[src/rtl/telem_pkg.sv]
// Shared constants and types for the telemetry frame arbiter: sync byte,
// FSM state codes and the frame phase enum.
package telem_pkg;

   localparam logic [7:0] SYNC_BYTE_DEF = 8'hA5;

   localparam logic [1:0] ST_IDLE     = 2'd0;
   localparam logic [1:0] ST_GRANT    = 2'd1;
   localparam logic [1:0] ST_TX_START = 2'd2;
   localparam logic [1:0] ST_TX_WAIT  = 2'd3;

   typedef enum logic [1:0] {
      PH_SYNC = 2'd0,
      PH_TAG  = 2'd1,
      PH_PAY  = 2'd2,
      PH_CSUM = 2'd3
   } phase_t;

   // Index width that stays legal for a single source.
   function automatic int idx_w(input int n);
      return (n > 1) ? $clog2(n) : 1;
   endfunction

endpackage

[src/rtl/rr_arbiter.sv]
// Combinational round-robin picker: first asserted req at or after ptr,
// searching circularly.
module rr_arbiter import telem_pkg::*; #(
   parameter int N  = 3,
   parameter int IW = idx_w(N)
) (
   input  logic [N-1:0]  req,
   input  logic [IW-1:0] ptr,
   output logic [IW-1:0] gnt_idx,
   output logic          gnt_valid
);

   always_comb begin
      int j;
      j         = 0;
      gnt_valid = 1'b0;
      gnt_idx   = '0;
      // Walk from farthest to nearest so the closest requester wins last.
      for (int k = N - 1; k >= 0; k--) begin
         j = (int'(ptr) + k) % N;
         if (req[j]) begin
            gnt_valid = 1'b1;
            gnt_idx   = IW'(j);
         end
      end
   end

endmodule

[src/rtl/telemetry_frame_arbiter.sv]
// Round-robin shares one uart_tx between N_SRC FWFT telemetry FIFOs, sending
// each popped word as SYNC, TAG, payload (MSB first), XOR checksum.
module telemetry_frame_arbiter import telem_pkg::*; #(
   parameter int         N_SRC        = 3,
   parameter int         DWIDTH       = 96,
   parameter int         LEN [N_SRC]  = '{12, 12, 8},
   parameter logic [7:0] SYNC_BYTE    = SYNC_BYTE_DEF,
   localparam int        IW           = idx_w(N_SRC)
) (
   input  logic                      clk,
   input  logic                      reset,
   input  logic                      en,
   input  logic [N_SRC-1:0]          src_empty,
   input  logic [N_SRC*DWIDTH-1:0]   src_rd_data,
   output logic [N_SRC-1:0]          src_rd_en,
   output logic                      uart_start,
   output logic [7:0]                uart_din,
   input  logic                      uart_done,
   output logic                      busy,
   output logic [IW-1:0]             grant_idx,
   output logic [15:0]               frame_cnt
);

   logic [1:0]        state;
   phase_t            phase;
   logic [IW-1:0]     rr_ptr;
   logic [IW-1:0]     arb_idx;
   logic              arb_valid;
   logic [DWIDTH-1:0] shreg;
   logic [DWIDTH-1:0] lane_sel;
   logic [7:0]        cur_len;
   logic [7:0]        byte_ctr;
   logic [7:0]        csum;
   logic [7:0]        tag;
   logic [7:0]        cur_byte;

   rr_arbiter #(.N(N_SRC), .IW(IW)) u_arb (
      .req       (~src_empty),
      .ptr       (rr_ptr),
      .gnt_idx   (arb_idx),
      .gnt_valid (arb_valid)
   );

   always_comb begin
      lane_sel = '0;
      cur_len  = '0;
      for (int i = 0; i < N_SRC; i++) begin
         if (grant_idx == IW'(i)) begin
            lane_sel = src_rd_data[i*DWIDTH +: DWIDTH];
            cur_len  = 8'(LEN[i]);
         end
      end
   end

   assign tag = 8'(grant_idx);

   always_comb begin
      case (phase)
         PH_SYNC: cur_byte = SYNC_BYTE;
         PH_TAG:  cur_byte = tag;
         PH_PAY:  cur_byte = shreg[DWIDTH-1 -: 8];
         default: cur_byte = csum;
      endcase
   end

   assign busy       = (state != ST_IDLE);
   assign uart_start = (state == ST_TX_START);
   assign uart_din   = (state == ST_TX_START || state == ST_TX_WAIT) ? cur_byte : 8'h00;

   always_comb begin
      src_rd_en = '0;
      if (state == ST_GRANT)
         src_rd_en[grant_idx] = 1'b1;
   end

   always_ff @(posedge clk or posedge reset) begin
      if (reset) begin
         state     <= ST_IDLE;
         phase     <= PH_SYNC;
         grant_idx <= '0;
         rr_ptr    <= '0;
         shreg     <= '0;
         byte_ctr  <= '0;
         csum      <= '0;
         frame_cnt <= '0;
      end else begin
         case (state)
            ST_IDLE: begin
               if (en && arb_valid) begin
                  grant_idx <= arb_idx;
                  state     <= ST_GRANT;
               end
            end
            ST_GRANT: begin
               // Left-justify the payload so the first byte sits at the top.
               shreg    <= lane_sel << (DWIDTH - 8 * int'(cur_len));
               csum     <= tag;
               phase    <= PH_SYNC;
               byte_ctr <= '0;
               state    <= ST_TX_START;
            end
            ST_TX_START: state <= ST_TX_WAIT;
            default: begin
               if (uart_done) begin
                  state <= ST_TX_START;
                  case (phase)
                     PH_SYNC: phase <= PH_TAG;
                     PH_TAG:  phase <= PH_PAY;
                     PH_PAY: begin
                        csum  <= csum ^ cur_byte;
                        shreg <= shreg << 8;
                        if (byte_ctr == cur_len - 8'd1)
                           phase <= PH_CSUM;
                        else
                           byte_ctr <= byte_ctr + 8'd1;
                     end
                     default: begin
                        frame_cnt <= frame_cnt + 16'd1;
                        rr_ptr    <= (grant_idx == IW'(N_SRC - 1)) ? '0 : grant_idx + IW'(1);
                        state     <= ST_IDLE;
                     end
                  endcase
               end
            end
         endcase
      end
   end

endmodule

[config.mk]
export PLATFORM = asap7
export DESIGN_NAME = telemetry_frame_arbiter
export DESIGN_NICKNAME = d
export VERILOG_FILES = /design/src/rtl/telem_pkg.sv /design/src/rtl/rr_arbiter.sv /design/src/rtl/telemetry_frame_arbiter.sv
export SDC_FILE = /design/constraint.sdc
export NUM_CORES = 1
export LEC_CHECK = 0
export BUFFER_PORTS_ARGS = -buffer_cell BUFx3_ASAP7_75t_R
export CAP_MARGIN = 20
export CORE_MARGIN = 2.5
export CORE_UTILIZATION = 45
export CORNER = TC
export DETAILED_ROUTE_END_ITERATION = 6
export HOLD_SLACK_MARGIN = 8.0
export PLACE_DENSITY = 0.72
export SETUP_SLACK_MARGIN = 20.0
export SKIP_CTS_REPAIR_TIMING = 1
export SLEW_MARGIN = 10
export SYNTH_ARGS = -nofsm -noshare
export SYNTH_HDL_FRONTEND = slang
export SYNTH_SLANG_ARGS = --single-unit
[constraint.sdc]
# times in ps, capacitances in fF
create_clock -name clk -period 846 [get_ports clk]
set_input_delay 84.6 -clock clk [delete_from_list [all_inputs] [get_ports clk]]
set_output_delay 84.6 -clock clk [all_outputs]
set_load 2 [all_outputs]
[asap7_excerpts/config.mk]
# Excerpt of asap7/config.mk
# A value set with ?= is a default, which the design's own settings replace.
export DONT_USE_CELLS          = *x1p*_ASAP7* *xp*_ASAP7*
export DONT_USE_CELLS          += SDF* ICG*
export IO_PLACER_H             ?= M4
export IO_PLACER_V             ?= M5
export PLACE_DENSITY ?= 0.60
export MIN_ROUTING_LAYER       ?= M2
export MIN_CLK_ROUTING_LAYER   ?= M4
export MAX_ROUTING_LAYER       ?= M7
[asap7_excerpts/tech.lef]
# Excerpt of asap7/lef/asap7_tech_1x_201209.lef
LAYER M2
  TYPE ROUTING ;
  DIRECTION HORIZONTAL ;
  WIDTH 0.018 ;
  PITCH 0.045 0.036 ;
END M2
LAYER M3
  TYPE ROUTING ;
  DIRECTION VERTICAL ;
  PITCH 0.036 ;
  WIDTH 0.018 ;
END M3
LAYER M4
  TYPE ROUTING ;
  DIRECTION HORIZONTAL ;
  PITCH 0.048 ;
  WIDTH 0.024 ;
END M4
LAYER M5
  TYPE ROUTING ;
  DIRECTION VERTICAL ;
  PITCH 0.048 ;
  WIDTH 0.024 ;
END M5
LAYER M6
  TYPE ROUTING ;
  DIRECTION HORIZONTAL ;
  PITCH 0.064 ;
  WIDTH 0.032 ;
END M6
LAYER M7
  TYPE ROUTING ;
  DIRECTION VERTICAL ;
  PITCH 0.064 ;
  WIDTH 0.032 ;
  TYPE ROUTING ;
  DIRECTION VERTICAL ;
END M7
# Excerpt of asap7/lef/asap7sc7p5t_28_R_1x_220121a.lef
SITE asap7sc7p5t
  CLASS CORE ;
  SIZE 0.054 BY 0.270 ;
END asap7sc7p5t
[asap7_excerpts/setRC.tcl]
# Excerpt of asap7/setRC.tcl
# Resistance in kohm and capacitance in fF, per um of wire. Final timing uses extracted values instead.
set_layer_rc -layer M2 -resistance 4.62311E-02 -capacitance 1.84542E-01
set_layer_rc -layer M3 -resistance 3.63251E-02 -capacitance 1.53955E-01
set_layer_rc -layer M4 -resistance 2.03083E-02 -capacitance 1.89434E-01
set_layer_rc -layer M5 -resistance 1.93005E-02 -capacitance 1.71593E-01
set_layer_rc -layer M6 -resistance 1.18619E-02 -capacitance 1.76146E-01
set_layer_rc -layer M7 -resistance 1.25311E-02 -capacitance 1.47030E-01
set_wire_rc -signal -resistance 3.23151E-02 -capacitance 1.73323E-01
set_wire_rc -clock -resistance 5.13971E-02 -capacitance 1.44549E-01
[asap7_excerpts/cells.lib]
/* Parts of the Liberty data used for synthesis and timing (excerpt, values as in the source). It
   holds, for a selection of cell families, the type with the most instances after synthesis of run
   1. It also covers part of the worst setup path after synthesis of run 1. Delay tables are given
   for some arcs of that path, cut to the rows and columns near its slews and loads. Where several
   tables fit an arc's edges, the slowest sets its delay; tables that set no delay on this path are
   left out. Further tables are examples, with their first few index points only. All files have the
   units and conditions of the first. Other cells, attributes and tables are omitted. */
/* asap7/lib/NLDM/asap7sc7p5t_AO_RVT_TT_nldm_211120.lib.gz */
library (asap7sc7p5t_AO_RVT_TT_nldm_211120) {
  delay_model : table_lookup;
  capacitive_load_unit (1,ff);
  leakage_power_unit : "1pW";
  time_unit : "1ps";
  voltage_unit : "1V";
  input_threshold_pct_fall : 50;
  input_threshold_pct_rise : 50;
  nom_temperature : 25;
  nom_voltage : 0.7;
  output_threshold_pct_fall : 50;
  output_threshold_pct_rise : 50;
  slew_lower_threshold_pct_fall : 10;
  slew_lower_threshold_pct_rise : 10;
  slew_upper_threshold_pct_fall : 90;
  slew_upper_threshold_pct_rise : 90;
  operating_conditions (PVT_0P7V_25C) {
    process : 1;
    temperature : 25;
    voltage : 0.7;
  }
  power_lut_template (power_template_7x7_x1) {
    variable_1 : input_transition_time;
    variable_2 : total_output_net_capacitance;
  }
  cell (AO21x1_ASAP7_75t_R) {
    area : 0.08748;
    leakage_power () {
      value : 121.333;
    }
    pin (Y) {
      direction : output;
      function : "(A1 * A2) + (B)";
      internal_power () {
        related_pin : "B";
        when : "(!A1 * !A2)";
        rise_power (power_template_7x7_x1) {
          index_1 ("5, 10, 20");
          index_2 ("0.72, 1.44");
          values ( \
            "0.101072, 0.105126", \
            "0.096912, 0.100737", \
            "0.092836, 0.0960597" \
          );
        }
      }
    }
    pin (A1) {
      direction : input;
      capacitance : 0.556025;
    }
    pin (A2) {
      direction : input;
      capacitance : 0.57002;
    }
    pin (B) {
      direction : input;
      capacitance : 0.570737;
    }
  }
}
/* asap7/lib/NLDM/asap7sc7p5t_INVBUF_RVT_TT_nldm_220122.lib.gz */
library (asap7sc7p5t_INVBUF_RVT_TT_nldm_211120) {
  lu_table_template (delay_template_7x7_x1) {
    variable_1 : input_net_transition;
    variable_2 : total_output_net_capacitance;
  }
  cell (BUFx3_ASAP7_75t_R) {
    area : 0.08748;
    pin (Y) {
      direction : output;
      function : "A";
      timing () {
        related_pin : "A";
        timing_sense : positive_unate;
        timing_type : combinational;
        cell_fall (delay_template_7x7_x1) {
          index_1 ("10, 20");
          index_2 ("5.76, 11.52");
          values ( \
            "24.3236, 30.9962", \
            "27.9728, 34.4761" \
          );
        }
      }
    }
    pin (A) {
      direction : input;
      capacitance : 0.62959;
    }
  }
  cell (INVx1_ASAP7_75t_R) {
    area : 0.04374;
    leakage_power () {
      value : 51.1588;
    }
    pin (Y) {
      direction : output;
      function : "!A";
    }
    pin (A) {
      direction : input;
      capacitance : 0.619928;
    }
  }
}
/* asap7/lib/NLDM/asap7sc7p5t_SEQ_RVT_TT_nldm_220123.lib */
library (asap7sc7p5t_SEQ_RVT_TT_nldm_220123) {
  lu_table_template (delay_template_7x7) {
    variable_1 : input_net_transition;
    variable_2 : total_output_net_capacitance;
  }
  power_lut_template (passive_power_template_7x1) {
    variable_1 : input_transition_time;
  }
  cell (DFFASRHQNx1_ASAP7_75t_R) {
    area : 0.37908;
    leakage_power () {
      value : 288.555;
    }
    pin (QN) {
      direction : output;
      function : "IQN";
      timing () {
        related_pin : "CLK";
        timing_sense : non_unate;
        timing_type : rising_edge;
        cell_fall (delay_template_7x7) {
          index_1 ("5, 10, 20");
          index_2 ("2.88, 5.76, 11.52");
          values ( \
            "67.2161, 80.6453, 102.26", \
            "68.9454, 82.3745, 103.994", \
            "72.3062, 85.7377, 107.359" \
          );
        }
      }
    }
    pin (CLK) {
      direction : input;
      capacitance : 0.462899;
      internal_power () {
        when : "(!D * !RESETN * !SETN * !QN)";
        rise_power (passive_power_template_7x1) {
          index_1 ("5, 10");
          values ( \
            "0.267014, 0.264108" \
          );
        }
      }
    }
    pin (D) {
      direction : input;
      capacitance : 0.561679;
    }
    pin (RESETN) {
      direction : input;
      capacitance : 0.73979;
    }
    pin (SETN) {
      direction : input;
      capacitance : 1.07945;
    }
    ff (IQN,IQNN) {
      clear : "!SETN";
      clocked_on : "CLK";
      next_state : "!D";
      preset : "!RESETN";
    }
  }
}
/* asap7/lib/NLDM/asap7sc7p5t_SIMPLE_RVT_TT_nldm_211120.lib.gz */
library (asap7sc7p5t_SIMPLE_RVT_TT_nldm_211120) {
  lu_table_template (delay_template_7x7_x1) {
    variable_1 : input_net_transition;
    variable_2 : total_output_net_capacitance;
  }
  cell (OR3x1_ASAP7_75t_R) {
    area : 0.08748;
    pin (Y) {
      direction : output;
      function : "(A) + (B) + (C)";
      timing () {
        related_pin : "A";
        timing_sense : positive_unate;
        timing_type : combinational;
        cell_fall (delay_template_7x7_x1) {
          index_1 ("40, 80, 160");
          index_2 ("1.44, 2.88");
          values ( \
            "38.7962, 44.7739", \
            "47.0516, 53.1983", \
            "59.0514, 65.3853" \
          );
        }
      }
    }
    pin (A) {
      direction : input;
      capacitance : 0.591509;
    }
    pin (B) {
      direction : input;
      capacitance : 0.553062;
    }
    pin (C) {
      direction : input;
      capacitance : 0.553348;
    }
  }
  cell (OR4x1_ASAP7_75t_R) {
    area : 0.10206;
    pin (Y) {
      direction : output;
      function : "(A) + (B) + (C) + (D)";
      timing () {
        related_pin : "C";
        timing_sense : positive_unate;
        timing_type : combinational;
        cell_fall (delay_template_7x7_x1) {
          index_1 ("10, 20, 40");
          index_2 ("0.72, 1.44");
          values ( \
            "37.0221, 41.0928", \
            "39.0437, 43.1296", \
            "42.902, 46.9748" \
          );
        }
      }
    }
    pin (A) {
      direction : input;
      capacitance : 0.596175;
    }
    pin (B) {
      direction : input;
      capacitance : 0.551855;
    }
    pin (C) {
      direction : input;
      capacitance : 0.547777;
    }
    pin (D) {
      direction : input;
      capacitance : 0.567232;
    }
  }
  cell (OR5x1_ASAP7_75t_R) {
    area : 0.11664;
    pin (Y) {
      direction : output;
      function : "(A) + (B) + (C) + (D) + (E)";
      timing () {
        related_pin : "E";
        timing_sense : positive_unate;
        timing_type : combinational;
        cell_fall (delay_template_7x7_x1) {
          index_1 ("20, 40");
          index_2 ("1.44, 2.88, 5.76, 11.52");
          values ( \
            "52.9409, 60.2208, 72.0801, 92.6114", \
            "56.1852, 63.4548, 75.3126, 95.836" \
          );
        }
      }
    }
    pin (A) {
      direction : input;
      capacitance : 0.516661;
    }
    pin (B) {
      direction : input;
      capacitance : 0.469667;
    }
    pin (C) {
      direction : input;
      capacitance : 0.468006;
    }
    pin (D) {
      direction : input;
      capacitance : 0.468636;
    }
    pin (E) {
      direction : input;
      capacitance : 0.505944;
    }
  }
  cell (XNOR2x1_ASAP7_75t_R) {
    area : 0.17496;
    pin (Y) {
      direction : output;
      function : "(A * B) + (!A * !B)";
      timing () {
        related_pin : "B";
        timing_sense : negative_unate;
        timing_type : combinational;
        when : "!A";
        cell_rise (delay_template_7x7_x1) {
          index_1 ("20, 40");
          index_2 ("0.72, 1.44");
          values ( \
            "13.9732, 17.0987", \
            "17.5456, 21.2578" \
          );
        }
      }
    }
    pin (A) {
      direction : input;
      capacitance : 1.51956;
    }
    pin (B) {
      direction : input;
      capacitance : 1.51635;
    }
  }
}
**Word level (Yosys, flattened, before mapping)**

Index checks and enable logic that the tools add are counted.

- Reduce and logical (&&, ||, !) cells: 20
- Shift-type cells: 1
- Add/subtract/negate cells: 7
- Muxes and demuxes: 45
- Magnitude comparators: 5
- Multipliers: 0
- Equal/unequal tests: 11
- Divide/modulo/power cells: 3
- Bitwise gates (word level): 5

Operators with widths:

| cell | count |
|---|---|
| 96-bit 2-to-1 mux | 5 |
| 96-bit one-hot mux with 2 select lines | 1 |
| 32-bit by 4-bit < comparator with 1-bit output (second input constant) | 3 |
| 96-bit by 32-bit left shift with 96-bit output | 1 |
| 32-bit by 3-bit remainder unit with 32-bit output (second input constant) | 2 |
| 8-bit 2-to-1 mux | 7 |
| 3-bit by 3-bit remainder unit with 32-bit output (second input constant) | 1 |
| 8-bit one-hot mux with 2 select lines | 2 |
| 8-bit one-hot mux with 3 select lines | 1 |
| 2-bit 2-to-1 mux | 9 |
| 16-bit by 1-bit adder with 16-bit output (second input constant) | 1 |
| 2-bit one-hot mux with 3 select lines | 2 |
| 7-bit by 11-bit subtractor with 12-bit output (first input constant) | 1 |
| 1-bit 2-to-1 mux | 10 |
| 8-bit by 1-bit adder with 8-bit output (second input constant) | 1 |
| 2-bit == test (second input constant) | 4 |
| 8-bit == test | 1 |
| 4-bit 2-to-1 mux | 2 |
| 4-bit AND reduction | 2 |
| 4-bit nonzero test | 2 |
| 8-bit by 1-bit subtractor with 8-bit output (second input constant) | 1 |
| 8-bit XOR | 1 |
| 1-bit binary-select mux with 2-bit select | 3 |
| 2-bit by 1-bit == test with 1-bit output (second input constant) | 3 |
| other kinds (20) | 31 |

- Bits in read-only memories: 0
- Memories: 0
- Bits in latches: 0
- Output and inout bits: 31
- Register bits after elaboration: 136
- Input port bits: 295
- RAM bits: 0

**Logic depth before layout (Yosys ltp)**

Gate-level depths: netlist of run 1.

- Depth in word-level cells: 11
- Gate-level depth with buffers: 7

**Modules after synthesis**

A second synthesis of run 1 with hierarchy kept.

- Cell total of the unflattened synthesis: 881
- Area total of the unflattened synthesis: 122.399 µm²

Modules (own cells, without submodules):

| module | cells an instance | area an instance (µm²) | times used | sequential area each (µm²) |
|---|---|---|---|---|
| telemetry_frame_arbiter | 872 | 121.539 | 1 | 51.555 |
| rr_arbiter | 9 | 0.860 | 1 | 0.000 |

**Worst setup path after synthesis of run 1**

No wires, ideal clock.

- Path type: flip-flop to flip-flop
- Start point: register state[0]
- End point: register frame_cnt[14]
- Clock period less this slack: 337.9 ps
- Arrival: 311.4 ps
- Stages on the path, launching flop included: 7
- Library setup time: 26.5 ps
- Setup slack: 508.1 ps
- Required time: 819.5 ps
- Cell sequence: DFFASRHQNx1 > OR3x1 > OR5x1 > OR4x1 > BUFx3 > OR5x1 > XNOR2x1

- Cells in the longest elaborated chain, start to end: 4
- Elaborated cells between the ends (all ways): 6
- Classes of those cells: eq/ne: 2; bitwise: 1; reduce/logical: 3

Ends and longest elaborated chain:

| item | RTL line | source |
|---|---|---|
| start: declaration | telemetry_frame_arbiter.sv:24 | `logic [1:0] state;` |
| start signal: assignment | telemetry_frame_arbiter.sv:78 | `state <= ST_IDLE;` |
| start signal: assignment | telemetry_frame_arbiter.sv:91 | `state <= ST_GRANT;` |
| start signal: assignment | telemetry_frame_arbiter.sv:100 | `state <= ST_TX_START;` |
| 2-bit == test (tied with other cells) | telemetry_frame_arbiter.sv:87 | `case (state)` |
| 3-bit OR reduction (no line) * | n/a |  |
| 1-bit NOT (no line) * | n/a |  |
| 3-bit AND reduction (no line) * | n/a |  |
| end signal: assignment | telemetry_frame_arbiter.sv:118 | `frame_cnt <= frame_cnt + 16'd1;` |
| end: declaration | telemetry_frame_arbiter.sv:21 | `output logic [15:0] frame_cnt` |

Every way passes the cells marked *; elsewhere a longest branch is shown, timed or not.
A chain may end at the register's enable or synchronous reset.

**Final worst setup path of run 1**

- Start point: register state[1]
- End point: output src_rd_en[0]

- Cells in the longest elaborated chain, start to end: 2

Ends and longest elaborated chain:

| item | RTL line | source |
|---|---|---|
| 2-bit by 1-bit == test with 1-bit output | telemetry_frame_arbiter.sv:72 | `if (state == ST_GRANT)` |
| 3-bit 2-to-1 mux | telemetry_frame_arbiter.sv:72 |  |
| end: declaration | telemetry_frame_arbiter.sv:15 | `output logic [N_SRC-1:0] src_rd_en,` |

No other way between the ends.

**Use of the excerpt's cells after synthesis of run 1**

Cells by type:

| library cell | count | area (µm²) |
|---|---|---|
| DFFASRHQNx1 | 136 | 51.555 |
| AO21x1 | 104 | 9.098 |
| INVx1 | 102 | 4.461 |
| OR3x1 | 29 | 2.537 |
| OR4x1 | 9 | 0.919 |
| OR5x1 | 3 | 0.350 |
| XNOR2x1 | 2 | 0.350 |
| BUFx3 | 1 | 0.087 |
| other types (23) | 496 | 54.004 |
| total | 882 | 123.361 |

**Slew, load and delay along the worst setup path after synthesis of run 1**

No wires, ideal clock.

- Path type: flip-flop to flip-flop
- Launch clock arrival: 0.0 ps

Arcs:

| library cell | timing arc | edges | input transition (ps) | fanout | load (fF) | cell delay (ps) |
|---|---|---|---|---|---|---|
| DFFASRHQNx1 | CLK to QN | rise to fall | 0.0 | 8 | 4.75 | 74.2 |
| OR3x1 | A to Y | fall to fall | 50.0 | 3 | 2.07 | 43.5 |
| OR5x1 | E to Y | fall to fall | 21.7 | 5 | 2.93 | 60.7 |
| OR4x1 | C to Y | fall to fall | 31.9 | 1 | 0.63 | 40.8 |
| BUFx3 | A to Y | fall to fall | 13.6 | 9 | 6.09 | 26.0 |
| OR5x1 | D to Y | fall to fall | 18.2 | 1 | 1.52 | 52.4 |
| XNOR2x1 | B to Y | fall to rise | 22.4 | 1 | 0.56 | 13.7 |

- Arrival: 311.4 ps
- Required time: 819.5 ps
- Setup slack: 508.1 ps

==> metrics.log, run 1 <==
INFO  metric run_status = completed
INFO  metric io_pins = 326
INFO  metric coreArea = 266.8 um^2
INFO  metric r2r_slack = 317 ps
INFO  metric synth_top_cell_area_share = 41.79%
INFO  metric power.static_leakage = 116.7 nW
INFO  metric postSynthRegisterBits = 136
INFO  metric port_buffers = 293
INFO  metric final-max-slew-violation-count = 0
INFO  metric fin_crit_sh = 70.19%
INFO  metric ctsHtreeMaxLevel = 4
INFO  metric timing.hold.worst.start = src_rd_data[4]
INFO  metric net-switching-power = 0.4218 mW
INFO  metric finalHoldViolCount = 0
INFO  metric grt_max_degree = 137
INFO  metric cts_buffers = 17
INFO  metric cap_violations = 0
INFO  metric cp.arrival = 509 ps
INFO  metric clock_path_buffers = 2
INFO  metric nets = 1556
INFO  metric global_route.usage.total = 9.609%
INFO  metric detailedRoute.firstIterationViolations = 376
INFO  metric maximum_clock_rate = 1.684 GHz
INFO  metric worst_setup_sp_type = flop
INFO  metric rsz0062_at_grt = false
INFO  metric yosysWarningCount = 1
INFO  metric vias_per_inst = 7.569
INFO  metric syn_area_per_cell = 0.1399 um^2
INFO  metric initial_utilization = 46.23%
INFO  metric cell_internal_power_dissipation = 0.7033 mW
INFO  metric clock_sinks = 136
INFO  metric path_class = flop to output port
INFO  metric drt-total-wl = 3.827 mm
INFO  metric required = 761 ps
INFO  metric drt_pre_antenna_iters = 4
INFO  metric path_max_fanout = 63
INFO  metric tightestPinTransition = 233.8 ps
INFO  metric drcViolationCount = 0
INFO  metric numPlacedInstances = 1361
INFO  metric count_of_distinct_cell_types_in_the_synthesized_netlist = 31
INFO  metric worst_setup_ep_type = output port
INFO  metric finish.utilization = 59.52%
INFO  metric grt_first_pass_wirelength = 5.564 mm
INFO  metric period_needed = 593.8 ps
INFO  metric final_cell_mix = BUFx3_ASAP7_75t_R, DFFASRHQNx1_ASAP7_75t_R, TIEHIx1_ASAP7_75t_R, AO21x1_ASAP7_75t_R, INVx1_ASAP7_75t_R
INFO  metric die-width = 21.56 um
INFO  metric pwr_density_cell = 7086 nW/um^2
INFO  metric routed_antenna_nets = 0
INFO  metric cell_type_contributing_the_most_total_cell_area_after_synthesis = DFFASRHQNx1_ASAP7_75t_R
INFO  metric vdd.ir_drop.worst = 4.352 mV
INFO  metric setup_total_negative_slack = 0 ps
INFO  metric stdcell_count = 1393
INFO  metric insertion_delay = 85 ps
INFO  metric min_path_cells = 2
INFO  metric area_growth = 28.73%
INFO  metric share_comb_of_total_power = 52.7%
INFO  metric cts_tree = built
INFO  metric syn_inst = 882
INFO  metric hold_slack = 17.40 ps
INFO  metric fraction_of_final_layout_cells_sized_beyond_drive_strength_1 = 41.32%
INFO  metric via_count_of_the_first_global_routing_pass = 9429
INFO  metric sw_frac_of_total = 37.49%
INFO  metric r2r_end = csum[6]$_DFFE_PP0P_
INFO  metric clk_pin_slew_worst_paths = 18 ps
INFO  metric timing.max_slew.rel_slack = 26.92%
INFO  metric finalClockSkew = 5.764 ps
INFO  metric finalWeightedCongestion = 0.5367
INFO  metric clock_power_share = 16.4%
INFO  metric synth.top_cells.by_area = DFFASRHQNx1_ASAP7_75t_R, AO21x1_ASAP7_75t_R, AO22x1_ASAP7_75t_R
INFO  metric rows = 60
INFO  metric synth_sequential_area_ratio = 41.79%
INFO  metric clockRootBuffer = BUFx4_ASAP7_75t_R
INFO  metric wl_per_cell = 2.747 um
INFO  metric die_height = 21.56 um
INFO  metric syn-cell-area = 123.4 um^2
INFO  metric grt-ovfl-total = 0
INFO  metric pwr-share-seq = 30.8%
INFO  metric dp_hpwl = 2.833 mm
INFO  metric num_antenna_cells = 0
INFO  metric worst_hold_path_type = input pin to flop
INFO  metric detailroute.via_count = 10540
INFO  metric die-area = 464.7 um^2
INFO  metric layout_commonest_cell = BUFx3_ASAP7_75t_R
INFO  metric num-fill-cells = 1463
INFO  metric r2r_cell_count = 6
INFO  metric setup_viol = 0
INFO  metric critical_register_to_register_path_startpoint = phase[0]$_DFFE_PP0P_
INFO  metric worst_hold_endpoint = shreg[4]$_DFFE_PP0P_
[area by class of cell]
type | count | area, um^2 | area share [%]
tap | 120 | 3.499 | 2.203
multi-input combinational | 565 | 61.60 | 38.79
tie | 136 | 5.949 | 3.746
inverter | 102 | 4.505 | 2.837
clock inverter | 12 | 1.341 | 0.8447
timing repair buffer | 303 | 26.61 | 16.76
sequential | 136 | 51.55 | 32.46
clock buffer | 19 | 3.747 | 2.360
[synth_stat cells]
master and instances:
AND2x2_ASAP7_75t_R 80, AND3x1_ASAP7_75t_R 12, AND4x1_ASAP7_75t_R 1, AO21x1_ASAP7_75t_R 104, AO221x1_ASAP7_75t_R 39, AO222x2_ASAP7_75t_R 21, AO22x1_ASAP7_75t_R 55, AO32x1_ASAP7_75t_R 44
AOI211x1_ASAP7_75t_R 2, AOI21x1_ASAP7_75t_R 25, BUFx2_ASAP7_75t_R 77, BUFx3_ASAP7_75t_R 1, DFFASRHQNx1_ASAP7_75t_R 136, INVx1_ASAP7_75t_R 102, NAND2x1_ASAP7_75t_R 28, NAND3x1_ASAP7_75t_R 1
NOR2x1_ASAP7_75t_R 9, NOR3x1_ASAP7_75t_R 1, OA211x2_ASAP7_75t_R 19, OA21x2_ASAP7_75t_R 44, OA22x2_ASAP7_75t_R 1, OAI21x1_ASAP7_75t_R 8, OAI22x1_ASAP7_75t_R 2, OR2x2_ASAP7_75t_R 8
OR3x1_ASAP7_75t_R 29, OR4x1_ASAP7_75t_R 9, OR5x1_ASAP7_75t_R 3, TIEHIx1_ASAP7_75t_R 1, XNOR2x1_ASAP7_75t_R 2, XNOR2x2_ASAP7_75t_R 14, XOR2x2_ASAP7_75t_R 4
[state kept, by name (all words and copies together), names as in the netlist]
| name | cells |
|---|---|
| state | 2 |
| shreg | 96 |
| frame_cnt | 16 |
| byte_ctr | 8 |
| csum | 8 |
| phase | 2 |
| rr_ptr | 2 |
| grant_idx | 2 |
[cells by family after synthesis]
family / Yosys count / synth area share, %
simple gates: 181 / 13.14
flops: 136 / 41.79
buf+inv: 180 / 8.238
other cells: 1 / 0.03546
compound gates: 364 / 34.17
xor+xnor: 20 / 2.624
[worst max path at each step]
stage               slack [ps]  cells after the start            startpoint                      end
finish                     252                      4  state[1]$_DFFE_PP0P_             src_rd_en[0]
global route               228                      4  state[1]$_DFFE_PP0P_             src_rd_en[0]
detailed placement         333                      6  phase[0]$_DFFE_PP0P_      csum[6]$_DFFE_PP0P_
floorplan                  394                      1                 reset  byte_ctr[0]$_DFFE_PP0P_
global placement           336                      6  phase[0]$_DFFE_PP0P_      csum[6]$_DFFE_PP0P_
CTS                        264                      4  state[1]$_DFFE_PP0P_             src_rd_en[0]
[critical path, cell delays in order, from the launching register on]
cell                     delay, ps
DFFASRHQNx1_ASAP7_75t_R        119
AND2x2_ASAP7_75t_R             102
AND3x1_ASAP7_75t_R              45
BUFx3_ASAP7_75t_R               58
BUFx3_ASAP7_75t_R               45
[per-layer routing]
metal	up-vias	track usage, %	routed length, um
M1	3838	-	-
M2	5583	19.64	1225
M3	863	16.53	1589
M4	259	5.232	557
M5	0	6.635	454
M6	0	0	0
M7	-	0	0
[power by group through the flow]
stage,logic [mW],clock network [mW],registers (mW)
final,0.593,0.185,0.347
after global routing,0.623,0.192,0.352
after CTS,0.595,0.186,0.347
after detailed placement,0.593,0,0.351
after global placement,0.588,0,0.350
after floorplan,0.503,0,0.339
[through the flow]
step / setup WS (ps) / power [mW] / instance area (um^2)
after floorplan: 394.3 / 0.8424 / 129.3
after global placement: 335.9 / 0.9382 / 153.6
after detailed placement: 332.9 / 0.9445 / 153.6
after CTS: 263.8 / 1.128 / 158.7
after global routing: 227.6 / 1.167 / 158.8
final: 252.2 / 1.125 / 158.8
Note: power is estimated with default switching activity, not from simulation.
==> inputs of run 2 (changes only) <==
Clock period 846 ps to 620 ps, I/O delays scaled along.
==> metrics.log, run 2 (synthesis results as in run 1) <==
INFO  metric wl_per_cell = 2.652 um (-3.5%)
INFO  metric maximum_clock_rate = 1.867 GHz
INFO  metric cap_violations = 0 (unchanged)
INFO  metric grt_first_pass_wirelength = 5.504 mm (-1.1%)
INFO  metric coreArea = 266.8 um^2 (unchanged)
INFO  metric timing.critical_path.mode_cell = BUFx3_ASAP7_75t_R
INFO  metric totalPowerFinal = 1.562 mW (+39%)
INFO  metric worst_setup_sp_type = flop
INFO  metric worst_setup_ep_type = output port
INFO  metric regArea = 51.55 um^2 (unchanged)
INFO  metric r2r_slack = 167 ps (-151 ps)
INFO  metric detailedRoute.firstIterationViolations = 353 (-6.1%)
INFO  metric timing.max_slew.rel_slack = 20.69% (-6.2 points)
INFO  metric clock_sinks = 136 (unchanged)
INFO  metric dp_hpwl = 2.819 mm (-0.48%)
INFO  metric drt_pre_antenna_iters = 4 (unchanged)
INFO  metric drt-total-wl = 3.858 mm (+0.81%)
INFO  metric rsz0062_at_grt = false
INFO  metric min_path_cells = 3 (+1)
INFO  metric path_class = flop to output port
INFO  metric post-route-worst-setup-slack = 84.36 ps (-167.8 ps)
INFO  metric tightestPinTransition = 253.8 ps (+19.96 ps)
INFO  metric finalHoldViolCount = 0 (unchanged)
INFO  metric num-fill-cells = 1487 (+1.6%)
INFO  metric grt-ovfl-total = 0 (unchanged)
INFO  metric finalClockSkew = 5.870 ps (+0.1057 ps)
INFO  metric final-max-slew-violation-count = 0 (unchanged)
INFO  metric pre_cts_ws = 187.6 ps (-145.3 ps)
INFO  metric vias_per_inst = 7.404 (-2.2%)
INFO  metric largest_registers = shreg x96, frame_cnt x16
INFO  metric power.static_leakage = 121.7 nW (+4.3%)
INFO  metric area_growth = 33.12%
INFO  metric clk_pin_slew_worst_paths = 18 ps (about the same)
INFO  metric crit_path_slowest_cell = DFFASRHQNx1_ASAP7_75t_R
INFO  metric ctsHtreeMaxLevel = 4 (unchanged)
INFO  metric clockRootBuffer = BUFx4_ASAP7_75t_R
INFO  metric io_pins = 326 (unchanged)
INFO  metric setup_total_negative_slack = 0 ps (unchanged)
INFO  metric cp.arrival = 474 ps (-36 ps)
INFO  metric post-route-cell-area = 164.2 um^2 (+3.4%)
INFO  metric multiInputGateArea = 61.60 um^2 (unchanged)
INFO  metric insertion_delay = 85 ps (about the same)
INFO  metric crit_path_max_incr_delay = 86 ps (-33 ps)
INFO  metric layout_commonest_cell = BUFx3_ASAP7_75t_R
INFO  metric die-area = 464.7 um^2 (unchanged)
INFO  metric run_status = completed
INFO  metric finalWeightedCongestion = 0.5477 (+2.0%)
INFO  metric vdd.ir_drop.worst = 6.045 mV (+39%)
INFO  metric required = 558 ps (-203 ps)
INFO  metric die_height = 21.56 um (unchanged)
INFO  metric worst_hold_endpoint = shreg[15]$_DFFE_PP0P_
INFO  metric port_buffers = 293 (unchanged)
INFO  metric critical_register_to_register_path_startpoint = phase[1]$_DFFE_PP0P_
INFO  metric pwr_density_cell = 9513 nW/um^2 (+34%)
INFO  metric dpl_cell_area = 154.0 um^2 (+0.23%)
INFO  metric cts_buffers = 17 (unchanged)
INFO  metric worst_path_cell_chain = INVx1 -> AND2x2 -> AND3x1 -> BUFx3 -> BUFx3
INFO  metric cts_tree = built
INFO  metric m3RoutedLength = 1.634 mm (+2.8%)
INFO  metric dr_wl_m4 = 571 um (+2.5%)
INFO  metric via_count_of_the_first_global_routing_pass = 9358 (-0.75%)
INFO  metric final_cell_mix = BUFx3_ASAP7_75t_R, DFFASRHQNx1_ASAP7_75t_R, TIEHIx1_ASAP7_75t_R, AO21x1_ASAP7_75t_R, INVx1_ASAP7_75t_R
INFO  metric worst_hold_path_type = input pin to flop
INFO  metric detailroute.via_count = 10770 (+2.2%)
INFO  metric detail_route.wirelength.m2 = 1.219 mm (-0.49%)
INFO  metric grt_max_degree = 138 (+0.73%)
INFO  metric fin_crit_sh = 86.39%
INFO  metric fraction_of_final_layout_cells_sized_beyond_drive_strength_1 = 44.04% (+2.7 points)
INFO  metric num_antenna_cells = 0 (unchanged)
INFO  metric initial_utilization = 46.23% (unchanged)
INFO  metric die-width = 21.56 um (unchanged)
INFO  metric rows = 60 (unchanged)
INFO  metric largest_register = shreg
INFO  metric clock_path_buffers = 2 (unchanged)
INFO  metric largest_reg_flops = 96 (unchanged)
INFO  metric period_needed = 535.6 ps
INFO  metric timing.hold.worst.start = src_rd_data[15]
INFO  metric drcViolationCount = 0 (unchanged)
INFO  metric r2r_end = shreg[43]$_DFFE_PP0P_
INFO  metric r2r_cell_count = 7 (+1)
INFO  metric setup_viol = 0 (unchanged)
INFO  metric routed_antenna_nets = 0 (unchanged)
INFO  metric path_max_fanout = 63 (unchanged)
INFO  metric global_route.usage.total = 9.508% (-0.10 points)
INFO  metric nets = 1617 (+3.9%)
## run 2: layout make-up
cell class | instances | area share, %
multi-input cells | 565 | 37.51
flip-flops and latches | 136 | 31.39
repair buffers | 364 | 18.95
tie cells | 136 | 3.622
inverters | 102 | 2.743
well taps | 120 | 2.131
clock buffers | 17 | 2.051
clock inverters | 15 | 1.598
## run 2: how the worst max path moves through the flow
stage	cells after the start	end	slack, ps	start
floorplan	1	byte_ctr[0]$_DFFE_PP0P_	191	reset
global placement	6	shreg[26]$_DFFE_PP0P_	189	uart_done
detailed placement	6	shreg[26]$_DFFE_PP0P_	188	uart_done
CTS	5	src_rd_en[2]	105	state[0]$_DFFE_PP0P_
global route	5	src_rd_en[0]	77	state[0]$_DFFE_PP0P_
finish	5	src_rd_en[0]	84	state[0]$_DFFE_PP0P_
## run 2: critical path, delay by kind of cell, from the launching register on
family	cells	cell delay (ps)
buffers and inverters	3	144
AND/OR/NAND/NOR	2	94
flip-flops	1	86
## run 2: per-layer routing
metal | vias up | share of wire, % | GRT usage [%]
M7 | - | 0 | 0
M6 | 0 | 0 | 0
M5 | 0 | 11 | 6.704
M4 | 223 | 15 | 5.509
M3 | 848 | 42 | 16.41
M2 | 5742 | 32 | 18.94
M1 | 3960 | - | -
## run 2: stage by stage
stage | utilization [%] | hold slack, ps | instances
2_1_floorplan | - | 69.90 | 1017
3_3_place_gp | 57.72 | 72.06 | 1365
6_report | 61.55 | 10.97 | 1455
5_1_grt | 61.55 | 8.013 | 1455
3_5_place_dp | 57.72 | 72.82 | 1365
4_1_cts | 59.96 | -8.406 | 1397
## run 2: report_power, final
group / leakage [nW] / switching (mW) / internal [mW]
logic: 91.4 / 0.397 / 0.444
clock network: 7.09 / 0.128 / 0.128
registers: 23.2 / 0.0680 / 0.397
